==> config.mk <==
export PLATFORM = ihp-sg13g2
export DESIGN_NAME = mac_result_accumulator
export DESIGN_NICKNAME = d
export VERILOG_FILES = /design/src/rtl/mac_result_accumulator.sv
export SDC_FILE = /design/constraint.sdc
export NUM_CORES = 1
export LEC_CHECK = 0
export CAP_MARGIN = 10
export CORE_ASPECT_RATIO = 0.8
export CORE_MARGIN = 22
export CORE_UTILIZATION = 30
export CTS_CLUSTER_SIZE = 5
export DETAILED_ROUTE_END_ITERATION = 7
export DONT_BUFFER_PORTS = 1
export PLACE_DENSITY = 0.53
export SYNTH_ARGS = -nofsm -noshare
export SYNTH_HDL_FRONTEND = slang
export SYNTH_SLANG_ARGS = --single-unit
==> constraint.sdc <==
create_clock -name clk -period 1.6 [get_ports clk]
set_input_delay 0.08 -clock clk [delete_from_list [all_inputs] [get_ports clk]]
set_output_delay 0.08 -clock clk [all_outputs]
set_load 0.005 [all_outputs]
==> src/rtl/mac_result_accumulator.sv <==
// mac_result_accumulator: sums a programmable-length burst of multiplier
// products into an accumulator, then returns the sum as a low byte
// followed by a high byte on an 8-bit valid/ready output port.
module mac_result_accumulator #(
  parameter int PROD_W = 8,
  parameter int ACC_W  = 12,
  parameter int CNT_W  = 4
) (
  input  logic              clk,
  input  logic              rst_n,
  input  logic              start,
  input  logic [CNT_W-1:0]  count_in,
  input  logic [PROD_W-1:0] product_in,
  input  logic              prod_valid,
  output logic              prod_ready,
  output logic [7:0]        data_out,
  output logic              out_valid,
  input  logic              out_ready,
  output logic              out_last,
  output logic              busy,
  output logic              overflow
);

  typedef enum logic [1:0] {IDLE, ACCUM, OUT_LO, OUT_HI} state_t;
  typedef logic [ACC_W:0] sum_t;
  typedef logic [15:0]    wide_t;

  localparam logic [CNT_W:0] REM_ONE = {{CNT_W{1'b0}}, 1'b1};
  localparam logic [CNT_W:0] REM_MAX = {1'b1, {CNT_W{1'b0}}};

  state_t           state_q, state_d;
  logic [ACC_W-1:0] acc_q, acc_d;
  logic [CNT_W:0]   remaining_q, remaining_d;
  logic             overflow_q, overflow_d;
  logic             prod_ready_q, prod_ready_d;
  logic             out_valid_q, out_valid_d;
  logic             out_last_q, out_last_d;
  logic             busy_q, busy_d;
  logic [7:0]       data_out_q, data_out_d;

  sum_t             sum;
  wide_t            acc_wide_d;
  logic             xfer;

  // Next-state logic: burst setup, accumulation with carry capture, and
  // the two-byte output handshake. Outputs are decoded from the next state
  // so that they come straight out of flops.
  always_comb begin
    state_d     = state_q;
    acc_d       = acc_q;
    remaining_d = remaining_q;
    overflow_d  = overflow_q;
    sum         = sum_t'(acc_q) + sum_t'(product_in);
    xfer        = (state_q == ACCUM) && prod_valid;

    case (state_q)
      IDLE: begin
        if (start) begin
          state_d     = ACCUM;
          acc_d       = '0;
          overflow_d  = 1'b0;
          remaining_d = (count_in == '0) ? REM_MAX : {1'b0, count_in};
        end
      end
      ACCUM: begin
        if (xfer) begin
          acc_d       = sum[ACC_W-1:0];
          overflow_d  = overflow_q | sum[ACC_W];
          remaining_d = remaining_q - REM_ONE;
          if (remaining_q == REM_ONE) begin
            state_d = OUT_LO;
          end
        end
      end
      OUT_LO: begin
        if (out_ready) begin
          state_d = OUT_HI;
        end
      end
      OUT_HI: begin
        if (out_ready) begin
          state_d = IDLE;
        end
      end
      default: begin
        state_d = IDLE;
      end
    endcase

    acc_wide_d   = wide_t'(acc_d);
    prod_ready_d = (state_d == ACCUM);
    out_valid_d  = (state_d == OUT_LO) || (state_d == OUT_HI);
    out_last_d   = (state_d == OUT_HI);
    busy_d       = (state_d != IDLE);
    data_out_d   = 8'h00;
    if (state_d == OUT_LO) begin
      data_out_d = acc_wide_d[7:0];
    end else if (state_d == OUT_HI) begin
      data_out_d = acc_wide_d[15:8];
    end
  end

  // State and output registers with synchronous active-low reset.
  always_ff @(posedge clk) begin
    if (!rst_n) begin
      state_q      <= IDLE;
      acc_q        <= '0;
      remaining_q  <= '0;
      overflow_q   <= 1'b0;
      prod_ready_q <= 1'b0;
      out_valid_q  <= 1'b0;
      out_last_q   <= 1'b0;
      busy_q       <= 1'b0;
      data_out_q   <= 8'h00;
    end else begin
      state_q      <= state_d;
      acc_q        <= acc_d;
      remaining_q  <= remaining_d;
      overflow_q   <= overflow_d;
      prod_ready_q <= prod_ready_d;
      out_valid_q  <= out_valid_d;
      out_last_q   <= out_last_d;
      busy_q       <= busy_d;
      data_out_q   <= data_out_d;
    end
  end

  assign prod_ready = prod_ready_q;
  assign out_valid  = out_valid_q;
  assign out_last   = out_last_q;
  assign busy       = busy_q;
  assign data_out   = data_out_q;
  assign overflow   = overflow_q;

endmodule

**After elaboration in Yosys (flattened, before gate mapping)**

Cells that the tools add are included.

- Flip-flop bits (word level): 32
- Input port bits: 17
- Output and inout bits: 13

- Add/sub/neg operators: 2
- Equality and inequality tests: 9
- Bitwise logic cells: 1
- Muxes and demuxes: 18
- Reduce and logical (&&, ||, !) cells: 7

Operators with widths:

| kind | count |
|---|---|
| 12-bit 2-to-1 mux | 2 |
| 12-bit one-hot mux with 2 select lines | 1 |
| 5-bit 2-to-1 mux | 3 |
| 12-bit by 8-bit adder with 13-bit output | 1 |
| 2-bit 2-to-1 mux | 5 |
| 5-bit one-hot mux with 2 select lines | 1 |
| 2-bit == test, second input constant | 4 |
| 8-bit 2-to-1 mux | 1 |
| 2-bit one-hot mux with 4 select lines | 1 |
| 5-bit by 1-bit == test with 1-bit output, second input constant | 1 |
| 5-bit by 1-bit subtractor with 5-bit output, second input constant | 1 |
| 2-bit by 1-bit == test with 1-bit output, second input constant | 2 |
| 4-bit zero test | 1 |
| 4-bit 2-to-1 mux | 1 |
| 2-bit != test, second input constant | 2 |
| 2-bit nonzero test | 2 |
| 3-bit AND reduction | 1 |
| 2-bit zero test | 1 |
| 1-bit 2-to-1 mux | 2 |
| 1-bit one-hot mux with 2 select lines | 1 |
| 1-bit logical AND | 1 |
| 1-bit logical OR | 1 |
| 1-bit bitwise OR | 1 |

**Longest topological paths before layout**

Gate-level depths: netlist (run 1).

- Depth after elaboration: 7
- Depth in mapped cells: 9
- Depth with buffers taken out: 7

**Worst setup path after synthesis (run 1)**

Ideal clock, no wire load.

- Path kind: reg-to-reg
- Start point: register acc_q[0]
- End point: register acc_q[10]
- Path slack: 0.423 ns
- Cell stages (with the launch flop): 8
- Required time: 1.478 ns
- Data arrival time: 1.055 ns
- Path through: dfrbpq_1 > a22oi_1 > nor4_2 > o21ai_1 > a21o_2 > a21oi_1 > mux2_1 > nor2_1

- Word-level cells in the longest chain between the ends: 3

RTL lines:

| element | RTL line | text |
|---|---|---|
| start: declaration | 32 | `logic [ACC_W-1:0] acc_q, acc_d;` |
| start signal: assignment | 107 | `acc_q <= '0;` |
| start signal: assignment | 117 | `acc_q <= acc_d;` |
| 12-bit by 8-bit adder with 13-bit output | 53 | `sum = sum_t'(acc_q) + sum_t'(product_in);` |
| 12-bit 2-to-1 mux | 66 | `if (xfer) begin` |
| 12-bit one-hot mux with 2 select lines | 56 | `case (state_q)` |

No other way between the ends.
A chain may end at the register's enable or synchronous reset.

**Worst setup path in the final report (run 1)**

Ends and elaborated chain as after synthesis.

==> results.md, run 1 <==
- The run finished with clean final reports.
- For this run, the register share of the synthesized area comes to a little under half.
- The endpoint of the worst hold-timing path is acc_q[11]$_SDFF_PN0_.
- At the later pin of the worst-skew pair, clock insertion delay measures about 220 ps.
- The library cells used most frequently in the layout, excluding fill and tap cells, are dfrbpq_1, tiehi, nor2_1.
- The clock passes through at most 2 buffers.
- The vias after detailed routing is approximately 1500.
- At the worst endpoint, the required time is 1700 ps.
- Walking the worst path, the cells encountered are a22oi_1 > nor4_2 > o21ai_1 > a21o_2 > a21oi_1 > mux2_1 > nor2_1.
- The critical register-to-register path endpoint is acc_q[10]$_SDFF_PN0_.
- Of the total synthesized cell area, the portion taken by AND, OR, NAND and NOR gates is 28.5%.
- The largest delay contributor family on the critical path is compound AO/OA/AOI/OAI gates.
- The multi-input combinational cells in the finished layout cover a total of 1670 um^2.
- In this run the mean area of a mapped cell was 15.4 um^2.
- The combinational power share is 11.2%.
- Max-cap violations in this run came to 0.
- The slowest library cell on the worst path is dfrbpq_1.
- The synthesized netlist devotes 16.6% of its cell area to compound gates.
- The number of antenna violations at the first check in global routing is 0.
- The synthesized netlist contains 30 unique library cells.
- The number of top-level design ports is 30.
- The endpoint type of the worst setup path is a flip-flop.
- Of the total power, the share spent switching nets is 18.9%.
- The count of non-filler cells in the finished layout is 255.
- Setup repair after global routing left no endpoint under its margin.
- The number of global-route vias before repair is about 1500.
- The register area is 1520 um^2.
- The detailed-route DRC error count is 0.
- The max-fanout violation count is 0.
- For this design the static power due to leakage is 444 nW.
- The data arrival at the endpoint of the critical path is approximately 1400 ps.
- The total clock buffers created by CTS is 9.
- The number of antenna-violating nets in the routed design is 0.
- The startpoint of the worst setup timing path is acc_q[0]$_SDFF_PN0_.
- The total buffers and inverters traversed by the critical path is 0.
- The worst hold path begins at rst_n.
- By area, the combinational part of the netlist is dominated by simple AND/OR/NAND/NOR gates.
- At the pin with the least slew margin, the transition time is 303 ps.
- After technology mapping, the gate count stands at 214.
- The H-tree was split into 3 levels.
- The final worst clock skew is 5.64 ps.
- For this run, the number of Yosys warnings is 1.
- In this run the worst path has a maximum fanout of 5.
- The count of inserted tapcells is 0.
- Counting the fill cells in the layout gives 706.
- The number of hold violations in the final report is 0.
- The pre-antenna-repair detailed-routing pass consisted of 4 iterations.
- The repair_antennas step left the layout with diodes totalling 0.
- The worst-case IR drop observed on VDD is 6.01 mV.
- After clock tree synthesis, the clock-pin slew on the worst setup and hold paths is roughly 40 ps.
- Static timing analysis puts the maximum clock frequency at 0.743 GHz.
- The effective utilization at floorplan is 31.1%.
- The worst register-to-register path begins at acc_q[0]$_SDFF_PN0_.
- Entering global routing, the biggest net connects 9 pins.
- Global routing used between 3 and 4% of the available tracks across all layers.
- For flop-to-flop paths, the worst setup slack is ~250 ps.
- The die width is 161 um.
- The element type at the critical path start is a flip-flop.
- The portion of synthesized area spent on multiplexers is 2.75%.
- The design internal power is 1.39 mW.
- In this run the clock root is driven by a buf_4.
- TritonCTS built the clock tree.
- Summed over all layers, the routed wires come to 6050 um.
- For this block, wires on Metal2 add up to 3190 um.
- Detailed routing placed a total of 35 um of wire on Metal4.
- Dividing the final minimum period by the clock period gives 84.1%.
- The first-pass GRT wire length is 9440 um.
- The detailed router finished its first iteration with 82 violations.
- Synthesis inferred 31 register bits.
- The final number of setup-violating endpoints is 0.
- The number of cells traversed by the worst hold path is 2.
- The proportion of layout cells with a drive suffix above 1 is 7.45%.
- In this run the vertical extent of the chip is 138 um.
- Routability-driven placement finished with a final weighted congestion of 0.496.
- The minimum clock period after layout is 1350 ps.
- Summing the areas of all xor and xnor instances in the mapped netlist gives 2.64% of the synthesized area.
- The number of sinks on the clock net is 31.
- Setup total negative slack on the finished layout was measured at 0 ps.
- The synthesis-to-finish area growth is 10.3%.
- The worst reg2reg path depth is 7.
- The number of cells upsized or downsized after cts is 0.
- Including well taps, the total number of placed cells is about 240.
- Global routing finished with a remaining overflow of 0.
- The power per unit of standard cell area is 472 nW/um^2.
- The die outline area is 22200 um^2.
- The number of pins exceeding their max-slew limit in the final report was 0.
- In this run the standard cell core region covers about 11000 um^2.
- For this design the total switching power over the nets is 0.325 mW.
- The number of nets in the finished design is 273.
- The via-per-instance ratio is 5.78.
- Detailed placement finished with a half-perimeter wire length of 4710 um.
- Sequential cells burn 65.9% of the power.
- The cell area that synthesis handed to floorplanning was 3300 um^2.
- The share of total power in the clock network is 22.9%.
- The count of standard-cell rows is 24.
- After detailed routing, the average wire length per cell comes to 23.7 um.
- The number of port buffers is 0.
- The Metal3 wire length is 2820 um.
- The largest incremental delay on the critical path is 230 ps.
- The relative slew slack is 87.9%.
- The tightest min-delay check is of the in -> reg type.
- The type of the setup path with the least slack is reg -> reg.
[power groups by stage]
stage / Clock, mW / Sequential (mW) / Combinational (mW)
3_3_place_gp: 0 / 1.14 / 0.190
5_1_grt: 0.443 / 1.14 / 0.216
6_report: 0.394 / 1.13 / 0.193
4_1_cts: 0.409 / 1.13 / 0.192
3_5_place_dp: 0 / 1.14 / 0.189
2_1_floorplan: 0 / 1.14 / 0.165
[cells in the mapped netlist, drive strengths merged]
cell type	number	area [um^2]
a21o	17	218
a21oi	14	127
a22oi	7	75.9
and2	13	118
and3	2	25.4
buf	4	59.9
dfrbpq	31	1520
inv	9	49.0
mux2	5	90.7
nand2	27	207
nand2b	2	18.1
nand3	3	27.2
nand3b	4	50.8
nand4	4	43.5
nor2	26	192
nor2b	4	39.9
nor3	13	118
nor4	2	43.5
o21ai	14	127
or2	6	58.1
tiehi	1	7.26
xnor2	4	58.1
xor2	2	29.0
[worst register-to-register path: cells and delay by family (launching register included)]
kind,cells,stage delay [ps]
compound gates,4,530
simple gates,2,290
flops,1,230
mux,1,180
[sequential cells by signal (all words and copies together), names as in the netlist]
signal       count
out_valid        1
acc_q           12
busy             1
data_out         8
state_q          1
overflow         1
remaining_q      5
out_last         1
prod_ready       1
[stage by stage]
stage | cell area [um^2] | hold slack [ps] | setup WS, ps | utilization (%) | power (mW)
6_report | 3640 | 45.1 | 255 | 34.3 | 1.72
5_1_grt | 3640 | 34.4 | 131 | 34.3 | 1.79
4_1_cts | 3640 | 33.2 | 237 | 34.3 | 1.73
3_5_place_dp | 3490 | 169 | 259 | 32.8 | 1.33
3_3_place_gp | 3490 | 172 | 263 | 32.8 | 1.33
2_1_floorplan | 3520 | 162 | 423 | - | 1.30
[worst max path at each step]
| stage | endpoint | depth (start not counted) |
|---|---|---|
| final | acc_q[10]$_SDFF_PN0_ | 7 |
| after global routing | acc_q[10]$_SDFF_PN0_ | 7 |
| after CTS | acc_q[10]$_SDFF_PN0_ | 7 |
| after detailed placement | acc_q[10]$_SDFF_PN0_ | 7 |
| after global placement | data_out[4]$_SDFF_PN0_ | 7 |
| after floorplan | acc_q[10]$_SDFF_PN0_ | 7 |
[what timing repair did]
item / CTS / global route
setup buffers: 0 / 0
hold buffers: 1 / 0
endpoints found under the hold margin: 3 / 0
setup endpoints to repair: 0 / 0
[logic make-up after synthesis]
kind of cell / count (synthesis)
AO/OA/AOI/OAI: 52
XOR/XNOR: 6
buffers and inverters: 13
flip-flops: 31
multiplexers: 5
other: 1
AND/OR/NAND/NOR: 106
[layout make-up]
cell class | instances | share of cell area, %
repair buffers | 5 | 1.25
flip-flops and latches | 31 | 41.7
clock inverters | 1 | 0.149
multi-input cells | 169 | 45.8
clock buffers | 9 | 3.59
tie cells | 31 | 6.18
inverters | 9 | 1.35
[per-layer routing]
| metal | track usage, % | part of all wire [%] | vias to the layer above |
|---|---|---|---|
| Metal1 | - | - | 810 |
| Metal2 | 9.63 | 53 | 650 |
| Metal3 | 6.46 | 47 | 14 |
| Metal4 | 0 | 0.58 | 0 |
| Metal5 | 0 | 0 | - |
Note: power is estimated with default switching activity, not from simulation.
==> run 2: changes to the inputs <==
==> constraint.sdc (replaced) <==
create_clock -name clk -period 1.3 [get_ports clk]
set_input_delay 0.065 -clock clk [delete_from_list [all_inputs] [get_ports clk]]
set_output_delay 0.065 -clock clk [all_outputs]
set_load 0.005 [all_outputs]
==> run 2 against run 1 <==
Net effect: largest power group unchanged; utilization rose by 0.91 points; largest cell class unchanged; final cell count increased by 4.7%; cell area up 2.6%; via count increased by 4.7%; worst hold slack got worse by 13 ps; sequential share of layout area decreased by 0.98 points.
==> results.md, run 2 (synthesis gave the netlist of run 1 again) <==
- Status: complete, no violations (unchanged).
- The number of global-route vias before repair was 1556 (was 1547).
- The share of the clock period used by the worst path after layout is 93.8% (was 84.1%).
- The largest fanout on the critical path is 4 (was 5).
- The total number of H-tree levels was 3 (unchanged).
- The maximum count of clock buffers along a single path is 2 (unchanged).
- The power per unit of standard cell area was 570 nW/um^2 (was 472 nW/um^2).
- The launch instance of the worst register-to-register path is acc_q[1]$_SDFF_PN0_ (was acc_q[0]$_SDFF_PN0_).
- The overall overflow remaining after global route came to 0 (unchanged).
- The detailed-route DRC error count is 0 (unchanged).
- The combinational power share is 12.0% (was 11.2%).
- The proportion of layout cells with a drive suffix above 1 is 8.61% (was 7.45%).
- The number of antenna-violating nets in the routed design is 0 (unchanged).
- The later-pin clock latency in the skew report was 220 ps (about the same).
- The clock transition time at the flip-flop clock pins of the worst setup and hold paths is 40 ps (about the same).
- The CTS tree is done (unchanged).
- The total clock buffers created by CTS was 9 (unchanged).
- The number of hold violations in the final report is 0 (unchanged).
- The power spent charging and discharging nets was 0.405 mW (was 0.325 mW).
- The max-fanout violation count is 0 (unchanged).
- The die outline area is 22200 um^2 (unchanged).
- The endpoint type of the worst setup path is a flip-flop (unchanged).
- The root buffer cell is buf_4 (unchanged).
- The wire length per cell after detailed routing was 23.5 um (was 23.7 um).
- The number of port buffers was 0 (unchanged).
- The type of the tightest min-delay check is in -> reg (unchanged).
- The count of inserted tapcells is 0 (unchanged).
- The worst voltage drop across the vdd grid is 5.34 mV (was 6.01 mV).
- The register with the most flip-flops is acc_q (unchanged).
- The number of nets in the finished design is 285 (was 273).
- The type of the setup path with the least slack is reg -> reg (unchanged).
- The effective utilization at floorplan is 31.1% (unchanged).
- The first-pass GRT wire length came to 9730 um (was 9440 um).
- The number of maximum-capacitance constraint violations was 0 (unchanged).
- The global placer's final weighted congestion is 0.495 (was 0.496).
- The synthesis-to-finish area growth is 13.2% (was 10.3%).
- The critical register-to-register path endpoint was data_out[4]$_SDFF_PN0_ (was acc_q[10]$_SDFF_PN0_).
- Most frequent cells in the layout: tiehi, dfrbpq_1, nor2_1, nand2_1, a21o_1 (was dfrbpq_1, tiehi, nor2_1).
- The overall power of the completed layout is 2.13 mW (was 1.72 mW).
- The worst reg2reg path depth is 7 (unchanged).
- The number of sinks on the clock net is 31 (unchanged).
- The flop-to-flop setup slack is 80 ps (was 250 ps).
- The core region area is 10600 um^2 (unchanged).
- The die width is 161 um (unchanged).
- The data arrival at the endpoint of the critical path is 1330 ps (was 1440 ps).
- The library cell used most frequently in the layout, excluding fill and tap cells, is tiehi.
- The via-per-instance ratio came to 5.78 (about the same).
- The number of pins exceeding their max-slew limit in the final report is 0 (unchanged).
- The fraction of power spent switching nets is 19.0% (was 18.9%).
- The number of antenna violations at the first check in global routing was 0 (unchanged).
- The final core area utilization is 35.2% (was 34.3%).
- The transition at the pin with the smallest max-transition slack is 203 ps (was 303 ps).
- The count of TritonRoute iterations in the first routing pass is 4 (unchanged).
- The first-iteration detailed-routing DRC count is 79 (was 82).
- The leakage power of the design came to 439 nW (was 444 nW).
- The number of top-level design ports is 30 (unchanged).
- The HPWL after detailed placement is 4930 um (was 4710 um).
- The height of the die is 138 um (unchanged).
- The minimum clock period after layout was 1220 ps (was 1350 ps).
- The total wirelength of the detailed-routed design is 6270 um (was 6050 um).
- The pin count of the biggest net entering global routing is 9 (unchanged).
- The final number of setup-violating endpoints is 0 (unchanged).
- The fmax was 0.820 GHz (was 0.743 GHz).
- The number of cells traversed by the worst hold path came to 2 (unchanged).
- The count of standard-cell rows was 24 (unchanged).
- The sequential group share of total power is 65.3% (was 65.9%).
- The endpoint of the worst hold-timing path is remaining_q[2]$_SDFFE_PN0P_ (was acc_q[11]$_SDFF_PN0_).
- The vias after detailed routing is 1544 (was 1474).
- The share of total power in the clock network is 22.7% (was 22.9%).
- The count of antenna diodes in the layout is 0 (unchanged).
- The startpoint of the worst hold path is rst_n (unchanged).
- The element type at the critical path start is a flip-flop (unchanged).
- The relative slew slack came to 91.9% (was 87.9%).
- The design internal power is 1.73 mW (was 1.39 mW).
- The aggregate global-route resource usage was 4.05% (was 3.94%).
- The worst hold margin was 32.4 ps (was 45.1 ps).
- The flip-flop count of the largest register after layout was 12 (unchanged).
- The data required time of the critical path came to 1410 ps (was 1700 ps).
- The final worst clock skew is 7.10 ps (was 5.64 ps).
## run 2: cell count changes in the layout (fill, tap and decap cells not counted)
cell      delta
buf_2        +1
buf_1       +11
nor2_2       +1
dfrbpq_2     +2
dfrbpq_1     -2
nor2_1       -1
## run 2: repair_timing
item                                   CTS  global route
setup buffers                            0             1
setup endpoints to repair                0             8
endpoints found under the hold margin    3             0
gates resized for setup                  0             3
hold buffers                             1             0
## run 2: metrics by stage
step	TNS (ps)	cells	worst slack [ps]	instance area, um^2
after floorplan	0	244	123	3520
final	0	267	80.0	3740
after global placement	0	255	51.0	3570
after global routing	-2.70	267	-2.70	3740
after detailed placement	0	255	46.4	3570
after CTS	0	266	24.3	3720
## run 2: power by group through the flow
stage | registers (mW) | clock network [mW] | logic [mW]
finish | 1.39 | 0.483 | 0.256
floorplan | 1.40 | 0 | 0.203
detailed placement | 1.41 | 0 | 0.247
global placement | 1.41 | 0 | 0.248
global route | 1.40 | 0.541 | 0.290
CTS | 1.39 | 0.500 | 0.252
## run 2: cell type report
type | count | area (um^2)
fillers | 711 | 6890
multi-input cells | 169 | 1670
flip-flops and latches | 31 | 1520
tie cells | 31 | 225
repair buffers | 17 | 134
clock buffers | 9 | 131
inverters | 9 | 49.0
clock inverters | 1 | 5.44
## run 2: worst max-delay path by stage
stage                   startpoint                     end  slack (ps)  depth (start not counted)
2_1_floorplan  acc_q[0]$_SDFF_PN0_    acc_q[10]$_SDFF_PN0_         120                          7
3_3_place_gp   acc_q[1]$_SDFF_PN0_  data_out[4]$_SDFF_PN0_          50                          7
3_5_place_dp   acc_q[1]$_SDFF_PN0_  data_out[4]$_SDFF_PN0_          50                          7
4_1_cts        acc_q[1]$_SDFF_PN0_  data_out[7]$_SDFF_PN0_          20                          7
5_1_grt        acc_q[3]$_SDFF_PN0_  data_out[7]$_SDFF_PN0_          -3                          7
6_report       acc_q[1]$_SDFF_PN0_  data_out[4]$_SDFF_PN0_          80                          7
## run 2: routing by layer
metal   share of wire, %  wire (um)  vias up  track usage (%)
Metal1                 -          -      841                -
Metal2                52       3230      678             9.53
Metal3                47       2970       21             6.93
Metal4              0.88         55        4                0
Metal5              0.19         12        -                0
## run 2: worst max-delay path, stage by stage (launching register included)
cell and delay (ps):
dfrbpq_2 200, a22oi_1 100, nor4_2 140, or2_2 150, xnor2_1 120, a21o_1 140, a21o_1 130, and3_1 130
==> run 3: changes to the inputs <==
--- a/config.mk
+++ b/config.mk
@@ -6,13 +6,15 @@
 export NUM_CORES = 1
 export LEC_CHECK = 0
 export CAP_MARGIN = 10
+export CELL_PAD_IN_SITES_DETAIL_PLACEMENT = 0
+export CELL_PAD_IN_SITES_GLOBAL_PLACEMENT = 1
 export CORE_ASPECT_RATIO = 0.8
 export CORE_MARGIN = 22
 export CORE_UTILIZATION = 30
 export CTS_CLUSTER_SIZE = 5
 export DETAILED_ROUTE_END_ITERATION = 7
 export DONT_BUFFER_PORTS = 1
-export PLACE_DENSITY = 0.53
+export PLACE_DENSITY = 0.63
 export SYNTH_ARGS = -nofsm -noshare
 export SYNTH_HDL_FRONTEND = slang
 export SYNTH_SLANG_ARGS = --single-unit
==> run 3 against run 2 <==
Net effect: sequential power barely moved; worst hold slack got worse by 5.5 ps; combinational power barely moved; wire length fell by 2.1%; sequential share of layout area fell by 0.26 points; global-route usage barely moved; highest routed layer is now Metal4; flip-flop and latch count did not move; fmax rose by 1.9%; largest cell class unchanged; via count fell by 2.4%.
==> results.md, run 3 (synthesis gave the netlist of run 1 again) <==
- The fmax is 0.835 GHz (was 0.820 GHz).
- The final number of setup-violating endpoints is 0 (unchanged).
- The top routing layer in use was Metal4 (was Metal5).
- The transition at the pin with the smallest max-transition slack was 303 ps (was 203 ps).
- The HPWL after detailed placement is 4870 um (was 4930 um).
- The later-pin clock latency in the skew report was 220 ps (about the same).
- The CTS tree is done (unchanged).
- The number of sinks on the clock net is 31 (unchanged).
- The total routed wire length on the Metal2 layer was 3160 um (was 3230 um).
- The die width is 161 um (unchanged).
- The number of global-route vias before repair is 1614 (was 1556).
- The max-fanout violation count is 0 (unchanged).
- The share of the clock period used by the worst path after layout is 92.1% (was 93.8%).
- The data arrival at the endpoint of the critical path was 1300 ps (was 1330 ps).
- Setup repair after global routing could not meet its margin everywhere.
- The wire length per cell after detailed routing was 22.9 um (was 23.5 um).
- The detailed-route DRC error count is 0 (unchanged).
- The element type at the critical path start is a flip-flop (unchanged).
- The final design area excluding fillers came to 3770 um^2 (was 3740 um^2).
- The register with the most flip-flops is acc_q (unchanged).
- Status: complete, no violations (unchanged).
- The total number of H-tree levels is 3 (unchanged).
- The final total negative setup slack is 0 ps (unchanged).
- The launch instance of the worst register-to-register path is acc_q[2]$_SDFF_PN0_ (was acc_q[1]$_SDFF_PN0_).
- The routed wire length on Metal4 is 22 um (was 55 um).
- The placed cell count is 255 (unchanged).
- The number of antenna-violating nets in the routed design came to 0 (unchanged).
- The most common cell after layout, fill and taps aside is tiehi (unchanged).
- The total clock buffers created by CTS came to 9 (unchanged).
- The maximum count of clock buffers along a single path is 2 (unchanged).
- The placed instance area is 3570 um^2 (about the same).
- The final core area utilization was 35.5% (was 35.2%).
- The number of maximum-capacitance constraint violations came to 0 (unchanged).
- The effective utilization at floorplan came to 31.1% (unchanged).
- The final worst clock skew is 4.68 ps (was 7.10 ps).
- The startpoint of the worst hold path is out_ready (was rst_n).
- The type of the setup path with the least slack is reg -> reg (unchanged).
- The count of inserted tapcells is 0 (unchanged).
- The first-iteration detailed-routing DRC count is 71 (was 79).
- The number of antenna violations at the first check in global routing is 0 (unchanged).
- The endpoint type of the worst setup path is a flip-flop (unchanged).
- The worst voltage drop across the vdd grid is 7.57 mV (was 5.34 mV).
- The data required time of the critical path is 1400 ps (was 1410 ps).
- The proportion of layout cells with a drive suffix above 1 is 10.4% (was 8.61%).
- The height of the die is 138 um (unchanged).
- The Metal3 wire length is 2960 um (was 2970 um).
- The root buffer cell was buf_4 (unchanged).
- The number of port buffers was 0 (unchanged).
- The number of nets in the finished design is 286 (was 285).
- The first-pass GRT wire length is 9690 um (was 9730 um).
- Most frequent cells in the layout: tiehi, dfrbpq_1, nand2_1 (was tiehi, dfrbpq_1, nor2_1, nand2_1, a21o_1).
- The via-per-instance ratio is 5.62 (was 5.78).
- The power per unit of standard cell area came to 563 nW/um^2 (was 570 nW/um^2).
- The clock transition time at the flip-flop clock pins of the worst setup and hold paths is 40 ps (about the same).
- The count of standard-cell rows is 24 (unchanged).
- The global placer's final weighted congestion is 0.498 (was 0.495).
- The core region area is 10600 um^2 (unchanged).
- The aggregate global-route resource usage is 4.03% (was 4.05%).
- The flip-flop count of the largest register after layout came to 12 (unchanged).
- The largest fanout on the critical path is 5 (was 4).
- The count of non-filler cells in the finished layout is 268 (was 267).
- The count of antenna diodes in the layout came to 0 (unchanged).
- The count of TritonRoute iterations in the first routing pass came to 4 (unchanged).
- The minimum clock period after layout is 1200 ps (was 1220 ps).
- The number of top-level design ports is 30 (unchanged).
- The type of the tightest min-delay check is in -> reg (unchanged).
- The total wirelength of the detailed-routed design was 6140 um (was 6270 um).
- The relative slew slack is 87.9% (was 91.9%).
- The number of hold violations in the final report is 0 (unchanged).
- The overall overflow remaining after global route is 0 (unchanged).
- The leakage power of the design is 434 nW (was 439 nW).
- The number of pins exceeding their max-slew limit in the final report was 0 (unchanged).
- The die outline area was 22200 um^2 (unchanged).
- The pin count of the biggest net entering global routing was 9 (unchanged).
- The vias after detailed routing is 1507 (was 1544).
- The startpoint of the worst setup timing path is acc_q[2]$_SDFF_PN0_ (was acc_q[1]$_SDFF_PN0_).
- The synthesis-to-finish area growth is 14.2% (was 13.2%).
[run 3: changes by cell type in the layout (fill, tap and decap cells not counted)]
cell | previous run | this run
nor2_2 | 2 | 3
buf_1 | 15 | 16
inv_2 | 0 | 1
and2_2 | 0 | 1
dfrbpq_2 | 2 | 4
nor2_1 | 24 | 23
and2_1 | 13 | 12
buf_8 | 0 | 1
inv_1 | 10 | 9
dfrbpq_1 | 29 | 27
buf_2 | 1 | 0
[run 3: worst paths after layout]
path | end | slack, ps | cells past startpoint
worst max-delay path | acc_q[10]$_SDFF_PN0_ | 100 | 7
worst min-delay path | out_valid$_SDFF_PN0_ | 30 | 3
worst max register to register | acc_q[10]$_SDFF_PN0_ | 100 | 7
worst min register to register | overflow$_SDFFE_PN0P_ | 310 | 2
[run 3: critical path: stages, from the launching register on]
cell and delay, ps:
dfrbpq_2 200, nor2_1 60, nor4_2 180, o21ai_1 150, a21o_2 180, a21oi_1 90, mux2_1 170, nor2_1 50
[run 3: cell type report]
type / instances / area (um^2)
clock buffers: 9 / 131
clock inverters: 1 / 5.44
fillers: 724 / 6850
inverters: 9 / 50.8
multi-input cells: 169 / 1680
flip-flops and latches: 31 / 1530
tie cells: 31 / 225
repair buffers: 18 / 156
[run 3: timing repair]
item                       CTS  global route
hold buffers                 1             0
hold endpoints to repair     3             0
setup endpoints to repair    0            14
setup buffers                0             2
gates resized for setup      0             8
[run 3: stage by stage]
| stage | hold slack, ps | total power [mW] | worst slack (ps) |
|---|---|---|---|
| after floorplan | 147 | 1.60 | 123 |
| after global placement | 157 | 1.65 | 67.8 |
| after detailed placement | 156 | 1.65 | 50.4 |
| after CTS | 18.1 | 2.14 | 36.4 |
| after global routing | 32.0 | 2.23 | -11.2 |
| final | 26.9 | 2.12 | 103 |
[run 3: power by group]
part / switching (mW) / internal, mW
Clock: 0.219 / 0.255
Sequential: 0.0283 / 1.37
Combinational: 0.144 / 0.109
[run 3: per-layer routing]
metal	track usage [%]	up-vias
Metal1	-	840
Metal2	9.34	654
Metal3	6.99	13
Metal4	0	0
Metal5	0	-
